===== config.mk =====
export PLATFORM = ihp-sg13g2
export DESIGN_NAME = mem_arbiter
export DESIGN_NICKNAME = d
export VERILOG_FILES = /design/src/rtl/mem_arbiter.sv
export SDC_FILE = /design/constraint.sdc
export NUM_CORES = 1
export LEC_CHECK = 0
export BUFFER_PORTS_ARGS = -buffer_cell sg13g2_buf_2
export CORE_MARGIN = 20
export CORE_UTILIZATION = 45
export CTS_CLUSTER_DIAMETER = 200
export CTS_CLUSTER_SIZE = 6
export DETAILED_ROUTE_END_ITERATION = 7
export PLACE_DENSITY = 0.77
export SLEW_MARGIN = 20
export SYNTH_ARGS = -nofsm -noshare
export SYNTH_HDL_FRONTEND = slang
export SYNTH_SLANG_ARGS = --single-unit

===== constraint.sdc =====
create_clock -name clk -period 1.44 [get_ports clk]
set_input_delay 0.432 -clock clk [delete_from_list [all_inputs] [get_ports clk]]
set_output_delay 0.432 -clock clk [all_outputs]
set_load 0.01 [all_outputs]

===== src/rtl/mem_arbiter.sv =====
// Two-port round-robin arbiter and sequencer for the CPU's single-port memory.
// One access per grant: IDLE accept, ACCESS strobe, RESP completion.
module mem_arbiter #(
  parameter int ADDR_W = 8,
  parameter int DATA_W = 16
) (
  input  logic              clk,
  input  logic              rst,
  input  logic              req0_valid,
  input  logic              req0_we,
  input  logic [ADDR_W-1:0] req0_addr,
  input  logic [DATA_W-1:0] req0_wdata,
  output logic              req0_ready,
  output logic              req0_done,
  output logic [DATA_W-1:0] req0_rdata,
  input  logic              req1_valid,
  input  logic              req1_we,
  input  logic [ADDR_W-1:0] req1_addr,
  input  logic [DATA_W-1:0] req1_wdata,
  output logic              req1_ready,
  output logic              req1_done,
  output logic [DATA_W-1:0] req1_rdata,
  output logic              mem_en,
  output logic              mem_we,
  output logic [ADDR_W-1:0] mem_addr,
  output logic [DATA_W-1:0] mem_wdata,
  input  logic [DATA_W-1:0] mem_rdata,
  output logic              busy
);

  typedef enum logic [1:0] {IDLE, ACCESS, RESP} state_t;

  state_t            state;
  logic              last_grant;
  logic              win;
  logic              cmd_we;
  logic [DATA_W-1:0] rdata0_q;
  logic [DATA_W-1:0] rdata1_q;
  logic              grant0;
  logic              grant1;
  logic              rd_resp;

  // Port 0 wins unless port 1 is also valid and port 0 was granted last
  assign grant0 = req0_valid & (~req1_valid | last_grant);
  assign grant1 = req1_valid & ~grant0;

  assign req0_ready = (state == IDLE) & grant0;
  assign req1_ready = (state == IDLE) & grant1;
  assign busy       = (state != IDLE);

  // RAM data arrives in RESP; pass it through then, hold it afterwards
  assign rd_resp    = (state == RESP) & ~cmd_we;
  assign req0_rdata = (rd_resp & ~win) ? mem_rdata : rdata0_q;
  assign req1_rdata = (rd_resp & win)  ? mem_rdata : rdata1_q;

  // Sequencer FSM with registered memory strobes and completion pulses
  always_ff @(posedge clk) begin
    if (rst) begin
      state      <= IDLE;
      last_grant <= 1'b1;
      win        <= 1'b0;
      cmd_we     <= 1'b0;
      mem_en     <= 1'b0;
      mem_we     <= 1'b0;
      mem_addr   <= '0;
      mem_wdata  <= '0;
      req0_done  <= 1'b0;
      req1_done  <= 1'b0;
      rdata0_q   <= '0;
      rdata1_q   <= '0;
    end else begin
      unique case (state)
        IDLE: begin
          if (grant0 | grant1) begin
            state  <= ACCESS;
            mem_en <= 1'b1;
            win    <= grant1;
            if (grant1) begin
              mem_we    <= req1_we;
              cmd_we    <= req1_we;
              mem_addr  <= req1_addr;
              mem_wdata <= req1_wdata;
            end else begin
              mem_we    <= req0_we;
              cmd_we    <= req0_we;
              mem_addr  <= req0_addr;
              mem_wdata <= req0_wdata;
            end
          end
        end
        ACCESS: begin
          state     <= RESP;
          mem_en    <= 1'b0;
          mem_we    <= 1'b0;
          req0_done <= ~win;
          req1_done <= win;
        end
        RESP: begin
          state      <= IDLE;
          req0_done  <= 1'b0;
          req1_done  <= 1'b0;
          last_grant <= win;
          if (!cmd_we) begin
            if (win) rdata1_q <= mem_rdata;
            else     rdata0_q <= mem_rdata;
          end
        end
        default: state <= IDLE;
      endcase
    end
  end

endmodule

===== ihp-sg13g2_excerpts/config.mk =====
# Some lines of ihp-sg13g2/config.mk
# A value set with ?= is a default, which the design's own settings replace.
export DONT_USE_CELLS += \
sg13g2_lgcp_1 \
sg13g2_sighold \
sg13g2_slgcp_1 \
sg13g2_dfrbp_2
export IO_PLACER_V ?= Metal2
export IO_PLACER_H ?= Metal3
export CORE_MARGIN ?= 17.5
export PLACE_DENSITY ?= 0.65
export MIN_ROUTING_LAYER    ?= Metal2
export MAX_ROUTING_LAYER    ?= Metal5

===== ihp-sg13g2_excerpts/tech.lef =====
# Some lines of ihp-sg13g2/lef/sg13g2_tech.lef
LAYER Metal2
  TYPE ROUTING ;
  DIRECTION VERTICAL ;
  PITCH 0.48 ;
  WIDTH 0.20 ;
END Metal2
LAYER Metal3
  TYPE ROUTING ;
  DIRECTION HORIZONTAL ;
  PITCH 0.42 ;
  WIDTH 0.20 ;
END Metal3
LAYER Metal4
  TYPE ROUTING ;
  DIRECTION VERTICAL ;
  PITCH 0.48 ;
  WIDTH 0.20 ;
END Metal4
LAYER Metal5
  TYPE ROUTING ;
  DIRECTION HORIZONTAL ;
  PITCH 0.42 ;
  WIDTH 0.20 ;
END Metal5
# Some lines of ihp-sg13g2/lef/sg13g2_stdcell.lef
SITE CoreSite
  CLASS CORE ;
  SIZE 0.48 BY 3.78 ;
END CoreSite

===== ihp-sg13g2_excerpts/setRC.tcl =====
# Some lines of ihp-sg13g2/setRC.tcl
# Resistance in kohm and capacitance in pF, per um of wire. Final timing uses extracted values instead.
set_layer_rc -layer Metal2 -resistance 2.53519E-03 -capacitance 1.69121E-04
set_layer_rc -layer Metal3 -resistance 1.54329E-03 -capacitance 1.82832E-04
set_layer_rc -layer Metal4 -resistance 6.31424E-04 -capacitance 1.66454E-04
set_layer_rc -layer Metal5 -resistance 6.84051E-04 -capacitance 8.57431E-05
set_wire_rc -signal -resistance 2.07259E-03 -capacitance 1.73072E-04
set_wire_rc -clock -resistance 2.48603E-03 -capacitance 1.44812E-04

===== ihp-sg13g2_excerpts/cells.lib =====
/* Parts of the Liberty data used for synthesis and timing (excerpt, values as in the source).
   Cells: for some kinds of gate, the type with the most instances after synthesis of run 1. Some
   cells of the worst setup path after layout of run 1 are included. Delay tables are given for some
   arcs of that path, cut to the rows and columns near its slews and loads. Where several tables fit
   an arc's edges, the slowest sets its delay; tables that set no delay on this path are left out.
   Further tables are examples, with their first few index points only. Everything else is left out.
   */
/* ihp-sg13g2/lib/sg13g2_stdcell_typ_1p20V_25C.lib */
library (sg13g2_stdcell_typ_1p20V_25C) {
  delay_model : table_lookup;
  capacitive_load_unit (1,pf);
  leakage_power_unit : "1pW";
  time_unit : "1ns";
  voltage_unit : "1V";
  nom_temperature : 25;
  nom_voltage : 1.2;
  operating_conditions (sg13g2_stdcell_typ_1p20V_25C) {
    process : 1;
    temperature : 25;
    voltage : 1.2;
  }
  lu_table_template (TIMING_DELAY_7x7ds1) {
    variable_1 : input_net_transition;
    variable_2 : total_output_net_capacitance;
  }
  power_lut_template (passive_POWER_7x1ds1) {
    variable_1 : input_transition_time;
  }
  cell (sg13g2_a21oi_1) {
    area : 9.072;
    cell_leakage_power : 114.477;
    pin (Y) {
      direction : "output";
      function : "!((A1*A2)+B1)";
    }
    pin (A1) {
      direction : "input";
      capacitance : 0.00301392;
    }
    pin (A2) {
      direction : "input";
      capacitance : 0.00304949;
    }
    pin (B1) {
      direction : "input";
      capacitance : 0.00287829;
    }
  }
  cell (sg13g2_and2_1) {
    area : 9.072;
    cell_leakage_power : 137.61;
    pin (X) {
      direction : "output";
      function : "(A*B)";
    }
    pin (A) {
      direction : "input";
      capacitance : 0.00254256;
    }
    pin (B) {
      direction : "input";
      capacitance : 0.00253612;
    }
  }
  cell (sg13g2_buf_1) {
    area : 7.2576;
    pin (X) {
      direction : "output";
      function : "A";
      timing () {
        related_pin : "A";
        timing_sense : positive_unate;
        timing_type : combinational;
        cell_rise (TIMING_DELAY_7x7ds1) {
          index_1 ("0.0186, 0.0966, 0.174");
          index_2 ("0.001, 0.0234, 0.039");
          values ( \
            "0.0497009, 0.115315, 0.158891", \
            "0.0829743, 0.149228, 0.192875", \
            "0.103788, 0.170779, 0.214343" \
          );
        }
      }
    }
    pin (A) {
      direction : "input";
      capacitance : 0.00226339;
    }
  }
  cell (sg13g2_dfrbpq_1) {
    area : 48.9888;
    cell_leakage_power : 510.516;
    pin (Q) {
      direction : "output";
      function : "IQ";
    }
    pin (CLK) {
      direction : "input";
      capacitance : 0.00276968;
      internal_power () {
        rise_power (passive_POWER_7x1ds1) {
          index_1 ("0.0186, 0.0966");
          values ( \
            "0.0110468, 0.0106605" \
          );
        }
      }
    }
    pin (D) {
      direction : "input";
      capacitance : 0.00141962;
    }
    pin (RESET_B) {
      direction : "input";
      capacitance : 0.00508666;
    }
    ff (IQ,IQN) {
      clear : "RESET_B'";
      clocked_on : "CLK";
      next_state : "D";
    }
  }
  cell (sg13g2_mux2_2) {
    area : 19.9584;
    cell_leakage_power : 309.292;
    pin (X) {
      direction : "output";
      function : "(!S*A0)+(S*A1)";
      timing () {
        related_pin : "S";
        timing_sense : negative_unate;
        timing_type : combinational;
        when : "(A0 * !A1)";
        cell_fall (TIMING_DELAY_7x7ds1) {
          index_1 ("0.0186, 0.0966");
          index_2 ("0.001, 0.0468");
          values ( \
            "0.15996, 0.238554", \
            "0.193317, 0.272163" \
          );
        }
      }
    }
    pin (A0) {
      direction : "input";
      capacitance : 0.00277208;
    }
    pin (A1) {
      direction : "input";
      capacitance : 0.00287527;
    }
    pin (S) {
      direction : "input";
      capacitance : 0.00504218;
    }
  }
  cell (sg13g2_nand2b_2) {
    area : 14.5152;
    pin (Y) {
      direction : "output";
      function : "!(!A_N*B)";
      timing () {
        related_pin : "A_N";
        timing_sense : positive_unate;
        timing_type : combinational;
        cell_fall (TIMING_DELAY_7x7ds1) {
          index_1 ("0.0186, 0.0966");
          index_2 ("0.001, 0.0468");
          values ( \
            "0.0842136, 0.188233", \
            "0.122387, 0.226631" \
          );
        }
      }
    }
    pin (A_N) {
      direction : "input";
      capacitance : 0.00219968;
    }
    pin (B) {
      direction : "input";
      capacitance : 0.00561566;
    }
  }
  cell (sg13g2_nor3_2) {
    area : 16.3296;
    pin (Y) {
      direction : "output";
      function : "!(A+B+C)";
      timing () {
        related_pin : "C";
        timing_sense : negative_unate;
        timing_type : combinational;
        cell_rise (TIMING_DELAY_7x7ds1) {
          index_1 ("0.0186, 0.0966, 0.174");
          index_2 ("0.001, 0.0468");
          values ( \
            "0.0462979, 0.253526", \
            "0.0695274, 0.282839", \
            "0.0837911, 0.313448" \
          );
        }
      }
    }
    pin (A) {
      direction : "input";
      capacitance : 0.00575969;
    }
    pin (B) {
      direction : "input";
      capacitance : 0.0057518;
    }
    pin (C) {
      direction : "input";
      capacitance : 0.00557185;
    }
  }
  cell (sg13g2_o21ai_1) {
    area : 9.072;
    cell_leakage_power : 126.64;
    pin (Y) {
      direction : "output";
      function : "!((A1+A2)*B1)";
    }
    pin (A1) {
      direction : "input";
      capacitance : 0.00337155;
    }
    pin (A2) {
      direction : "input";
      capacitance : 0.0033406;
    }
    pin (B1) {
      direction : "input";
      capacitance : 0.00320963;
    }
  }
}

# Cells and area after synthesis of run 1, for the excerpt's cell types
[synth_cell_usage]
columns = ["lib_cell", "n", "area_um2"]
rows = [
  ["dfrbpq_1", 65, 3184.3],
  ["o21ai_1", 53, 480.8],
  ["mux2_2", 34, 678.6],
  ["and2_1", 33, 299.4],
  ["a21oi_1", 29, 263.1],
  ["buf_1", 18, 130.6],
  ["nor3_2", 2, 32.7],
  ["nand2b_2", 1, 14.5],
  ["types not in the excerpt (13)", 59, 645.9],
  ["all cells", 294, 5729.8],
]

# Worst setup path after layout of run 1, arc by arc
# With extracted wires. A load is pins plus wire; the timer also models wire resistance, so a delay can differ from the table's value at that load.
[layout_path_start]
kind = "flip-flop to output port"
launch_clock_arrival_ns = 0.3259
[layout_arcs]
columns = ["lib_cell", "pins", "edge_in_out", "wire_delay_in_ns", "input_transition_ns", "fanout", "output_load_pF", "arc_delay_ns", "t_out_ns"]
rows = [
  ["dfrbpq_1", "CLK -> Q", "rise -> fall", 0.0000, 0.0336, 2, 0.0059, 0.1734, 0.4993],
  ["nand2b_2", "A_N -> Y", "fall -> fall", 0.0000, 0.0275, 3, 0.0177, 0.1263, 0.6256],
  ["nor3_2", "C -> Y", "fall -> rise", 0.0003, 0.0669, 2, 0.0137, 0.1190, 0.7449],
  ["buf_8", "A -> X", "rise -> rise", 0.0002, 0.1219, 7, 0.0593, 0.1246, 0.8696],
  ["buf_1", "A -> X", "rise -> rise", 0.0014, 0.0449, 1, 0.0102, 0.0878, 0.9588],
  ["mux2_2", "S -> X", "rise -> fall", 0.0002, 0.0503, 2, 0.0180, 0.2026, 1.1616],
  ["buf_8", "A -> X", "fall -> fall", 0.0003, 0.0575, 1, 0.0131, 0.0859, 1.2478],
]
[layout_capture]
arrival_time_ns = 1.2479
required_time_ns = 1.0080
path_slack_ns = -0.2399

==> results of run 1 <==
## through the flow
stage	utilization (%)	area, sq um
floorplan	-	6190
global placement	61.9	7620
detailed placement	61.9	7620
CTS	70.5	8680
global route	72.8	8960
finish	72.8	8960
## per-layer routing
metal / routed length [um] / vias up
Metal3: 6560 / 51
Metal2: 8210 / 1389
Metal1: - / 1596
Metal4: 338 / 0
Metal5: 0 / -
## cells by family (layout without fill, tap and decap cells)
kind of cell    Yosys count  after routing  share of synthesized area (%)
compound gates           83             83                           13.2
buf+inv                  28            261                           4.56
flops                    65             65                           55.6
mux                      34             34                           11.8
other cells               1             65                          0.127
simple gates             83             83                           14.7
## worst max-delay path, stage by stage, from the launching register on
cell      delay [ns]
dfrbpq_1        0.17
nand2b_2        0.13
nor3_2          0.12
buf_8           0.12
buf_1           0.09
mux2_2          0.20
buf_8           0.09
## cell usage after synthesis (all sizes together)
library cell / n
nor2b: 4
o21ai: 53
and3: 1
mux2: 34
buf: 23
nand2b: 4
tiehi: 1
nand3: 2
and2: 33
dfrbpq: 65
nand3b: 24
nand2: 3
a21oi: 29
a22oi: 1
nor3: 4
nor2: 8
inv: 5
## power by group
group	switching, uW	internal [uW]	total (uW)
Sequential	40.6	2580	2620
Combinational	280	306	586
Clock	545	867	1410
## final cells by class
cell class	instances	area (sq um)
fillers	546	3350
flip-flops and latches	65	3190
repair buffers	224	2520
multi-input cells	200	2280
tie cells	65	472
clock buffers	17	392
clock inverters	15	81.6
inverters	5	27.2
## sequential cells by signal, indices dropped and copies added (netlist names)
name        count
rdata1_q       16
req0_done       1
mem_wdata      16
win             1
mem_en          1
rdata0_q       16
state           2
req1_done       1
mem_addr        8
mem_we          1
last_grant      1
cmd_we          1
## worst max path at each step
| stage | start | end | slack (ns) | cells after the start |
|---|---|---|---|---|
| after floorplan | state[0] | req0_rdata[0] | 0.05 | 5 |
| after global placement | state[0] | req0_rdata[3] | 0.1 | 6 |
| after detailed placement | win | req1_rdata[3] | 0.06 | 6 |
| after CTS | state[0] | req0_rdata[2] | -0.24 | 6 |
| after global routing | state[0] | req0_rdata[8] | -0.32 | 6 |
| final | state[0] | req0_rdata[8] | -0.24 | 6 |
## what timing repair did
action                     CTS  global route
gates resized for setup     27            11
pin swaps                    2             2
setup buffers               30            20
hold buffers                 0             0
setup endpoints to repair   35            35
==> flow_summary.json, run 1 <==
{
  "vias": 3036,
  "grt_max_degree": 17,
  "tap_cells": 0,
  "final_common_cell": "buf_2",
  "crit_type": "reg2out",
  "yosysSeqAreaShare_pct": 55.6,
  "dieArea_sq_um": 23400,
  "p_leak_uw": 0.291,
  "grt_use_metal3_pct": 13.2,
  "grtUsageTotal_pct": 8.20,
  "r2r_end": "mem_addr[4]",
  "grt_pass1_wl_um": 21500,
  "yosys-top-cells-area": "dfrbpq_1, mux2_2, o21ai_1",
  "most-common-layout-cells": "buf_2, buf_1, tiehi",
  "setup_tns_ns": -6.40,
  "first_pass_iters": 4,
  "synth_top_area_share_pct": 55.6,
  "drt_first_iter_violations": 143,
  "cp_max_fo": 7,
  "wl_um": 15100,
  "syn_area_sq_um": 5730,
  "rrSetupSlack_ns": 0.18,
  "violations": "fanout limit, setup timing",
  "ios": 133,
  "die_height_um": 153,
  "setup.worst_path.start_class": "register",
  "ir_worst_vdd_uv": 6850,
  "worstPathRequired_ns": 1.01,
  "ant_nets": 0,
  "worst_pin_slew_ns": 0.185,
  "antenna_found_initial": 0,
  "ys_ff_latch": 65,
  "gp_congestion": 0.602,
  "drv_fanout": 1,
  "clock.fmax_mhz": 595,
  "fp.coreArea_sq_um": 12300,
  "yosysTopAreaCell": "dfrbpq_1",
  "clk_path_buf_depth": 2,
  "cap_viol_max_count": 0,
  "diodes": 0,
  "synth_cell_types": 21,
  "clkLatencyLatePin_ns": 0.33,
  "drc": 0,
  "holdPathEnd": "req1_done",
  "detail_route.vias_per_cell": 5.14,
  "power_uw": 4610,
  "grt_pass1_vias": 3167,
  "status": "complete, but fails checks",
  "period_needed_ns": 1.68,
  "dp_hpwl_um": 10700,
  "instances_no_fill": 591,
  "grt.metal4_usage_pct": 0.136,
  "pre_cts_ws_ns": 0.0616,
  "yosysWarnings": 1,
  "portBuffers": 132,
  "routedWlPerCell_um": 25.6,
  "overflow": 0,
  "row_count": 29,
  "clkTransAtPathRegs_ns": 0.03,
  "htreeDepth": 4,
  "cts_tree": "built",
  "syn_to_final_growth_pct": 56.4,
  "slew_headroom_pct": 92.6,
  "die_x_um": 153,
  "rsz0062_at_grt": "yes",
  "arrival_ns": 1.25,
  "final_hold_viol_count": 0,
  "cts.sinks": 65,
  "top_usage_layer": "Metal2",
  "final_layout_size_suffix_gt1_share_pct": 34.7,
  "fin_crit_sh_pct": 117,
  "initial_core_util_pct": 46.5,
  "fin_skew_ns": 0.00373,
  "min_path_cells": 2,
  "end_kind": "output pin",
  "power_density_nw_per_um2": 515,
  "slew_violations": 0,
  "reg2reg_from": "state[1]",
  "placed_cells": 512,
  "metal2_usage_pct": 20.3,
  "synth_area_per_cell_sq_um": 19.5,
  "min_path_type": "in2reg",
  "rr_worst_depth": 8,
  "synth_cells": 294,
  "cts_made_buffers": 17,
  "holdWs_ns": 0.268,
  "nNetsFinal": 648,
  "fin_ws_ns": -0.240,
  "cts-root-buf": "buf_4",
  "final-setup-viol-count": 33,
  "hp-start": "rst"
}
Power figures use the tool's default switching activity.
==> inputs of run 2 (changes only) <==
--- a/config.mk
+++ b/config.mk
@@ -6,11 +6,12 @@
 export NUM_CORES = 1
 export LEC_CHECK = 0
 export BUFFER_PORTS_ARGS = -buffer_cell sg13g2_buf_2
-export CORE_MARGIN = 20
+export CORE_MARGIN = 35
 export CORE_UTILIZATION = 45
 export CTS_CLUSTER_DIAMETER = 200
 export CTS_CLUSTER_SIZE = 6
 export DETAILED_ROUTE_END_ITERATION = 7
+export GPL_ROUTABILITY_DRIVEN = 0
 export PLACE_DENSITY = 0.77
 export SLEW_MARGIN = 20
 export SYNTH_ARGS = -nofsm -noshare
==> constraint.sdc (replaced) <==
create_clock -name clk -period 1.44 [get_ports clk]
set_input_delay 0.288 -clock clk [delete_from_list [all_inputs] [get_ports clk]]
set_output_delay 0.288 -clock clk [all_outputs]
set_load 0.01 [all_outputs]
==> flow_summary.json, run 2 (synthesized netlist as in run 1, its figures left out) <==
{
  "min_path_cells": 2,
  "crit_path_top_delay_cell": "mux2_2",
  "cts_tree": "built",
  "initial_core_util_pct": 46.3,
  "final_hold_viol_count": 0,
  "crit_start": "state[0]",
  "dpl-instance-area_sq_um": 7550,
  "final_util_pct": 72.3,
  "most-common-layout-cells": "buf_2, buf_1, tiehi",
  "syn_to_final_growth_pct": 56.1,
  "rsz0062_at_grt": "yes",
  "violations": "fanout limit, setup timing",
  "swShare_pct": 18.5,
  "cp_max_fo": 6,
  "first_pass_iters": 4,
  "final_layout_size_suffix_gt1_share_pct": 35.0,
  "hp-start": "rst",
  "reg2reg_from": "state[1]",
  "period_needed_ns": 1.55,
  "portBuffers": 132,
  "setup.worst_path.start_class": "register",
  "final-setup-viol-count": 32,
  "overflow": 0,
  "detail_route.vias_per_cell": 5.04,
  "power_frac_comb_pct": 12.5,
  "p_switching_uw": 851,
  "cp_top_family": "buffers and inverters",
  "arrival_ns": 1.26,
  "grt_pass1_vias": 3095,
  "drv_fanout": 1,
  "ant_nets": 0,
  "ios": 133,
  "diodes": 0,
  "dieArea_sq_um": 33400,
  "vias": 2966,
  "routedWlPerCell_um": 27.8,
  "drt_first_iter_violations": 93,
  "ctsHoldBuffers": 0,
  "fin_ws_ns": -0.107,
  "design_area_sq_um": 8940,
  "grtUsageTotal_pct": 6.41,
  "status": "complete, but fails checks",
  "worstPathCellList": "nand2b_2, nor3_2, buf_8, buf_1, mux2_2, buf_8",
  "clkLatencyLatePin_ns": 0.33,
  "max_stage_delay_ns": 0.20,
  "wl_um": 16300,
  "slew_violations": 0,
  "cts-root-buf": "buf_4",
  "crit_top_cell": "buf_8",
  "fp.coreArea_sq_um": 12400,
  "die_x_um": 183,
  "p_clk_share_pct": 30.5,
  "fin_skew_ns": 0.00655,
  "grt_max_degree": 17,
  "clkTransAtPathRegs_ns": 0.03,
  "row_count": 29,
  "ir_worst_vdd_uv": 8090,
  "seq_power_share_pct": 57.0,
  "cap_viol_max_count": 0,
  "worstPathRequired_ns": 1.15,
  "end_kind": "output pin",
  "grt_pass1_wl_um": 23100,
  "power_density_nw_per_um2": 513,
  "antenna_found_initial": 0,
  "worst_pin_slew_ns": 0.327,
  "top_regs": "mem_wdata x16, rdata0_q x16, rdata1_q x16",
  "clock.fmax_mhz": 646,
  "rrSetupSlack_ns": 0.21,
  "slew_headroom_pct": 87.0,
  "clk_path_buf_depth": 2,
  "holdWs_ns": 0.115,
  "tap_cells": 0,
  "cts.sinks": 65,
  "cts_made_buffers": 17,
  "p_leak_uw": 0.298,
  "die_height_um": 183,
  "min_path_type": "in2reg",
  "p_int_uw": 3740,
  "htreeDepth": 4,
  "holdPathEnd": "req1_done",
  "final_common_cell": "buf_2",
  "dp_hpwl_um": 12500,
  "fin_crit_sh_pct": 107,
  "setup_tns_ns": -2.68,
  "rr_worst_depth": 7,
  "path_buf_inv": 3,
  "crit_type": "reg2out",
  "nNetsFinal": 646,
  "r2r_end": "mem_wdata[15]",
  "drc": 0
}
-- run 2: cell count changes in the layout (fill, tap and decap cells not counted), sizes merged --
cell  previous run  this run
buf            241       239
-- run 2: what timing repair did --
item,CTS,global route
resized for setup,37,13
pin swaps,1,2
setup buffers,28,17
endpoints found under the hold margin,0,0
setup endpoints to repair,32,34
-- run 2: power by group through the flow --
| stage | registers [uW] | clock network [uW] | logic, uW |
|---|---|---|---|
| finish | 2610 | 1400 | 575 |
| CTS | 2610 | 1420 | 559 |
| floorplan | 2640 | 0 | 242 |
| detailed placement | 2640 | 0 | 499 |
| global placement | 2630 | 0 | 490 |
| global route | 2620 | 1510 | 631 |
-- run 2: routing by layer --
layer,share of wire (%),vias up,global-route usage (%),wire (um)
Metal3,47,28,10.8,7720
Metal5,0,-,0,0
Metal1,-,1594,-,-
Metal4,0.76,0,0,125
Metal2,52,1344,15.3,8500
-- run 2: cell type report --
type	instances	area [sq um]
Multi-Input combinational cell	200	2280
Inverter	5	27.2
Sequential cell	65	3190
Clock buffer	17	392
Timing Repair Buffer	222	2510
Tie cell	65	472
Fill cell	530	3420
Clock inverter	15	81.6
-- run 2: through the flow --
step           power (uW)  worst slack (ns)  std cells
6_report             4590            -0.107        589
5_1_grt              4760            -0.210        589
3_5_place_dp         3140             0.119        513
2_1_floorplan        2890             0.196        358
4_1_cts              4590           -0.0849        573
3_3_place_gp         3120             0.164        513
-- run 2: worst max path at each step --
stage                     slack [ns]  depth (start not counted)             end
after floorplan                 0.20                          5   req0_rdata[0]
after global placement          0.16                          5   req0_rdata[4]
after detailed placement        0.12                          5   req0_rdata[8]
after CTS                      -0.08                          6  req0_rdata[13]
after global routing           -0.21                          6   req0_rdata[9]
final                          -0.11                          6   req0_rdata[9]
-- run 2: worst register-to-register path, stage by stage (launching register included) --
cell and delay, ns:
dfrbpq_1 0.19, buf_1 0.14, nor2_1 0.10, nor2b_1 0.20, buf_1 0.14, buf_1 0.17, o21ai_1 0.10, a21oi_1 0.07
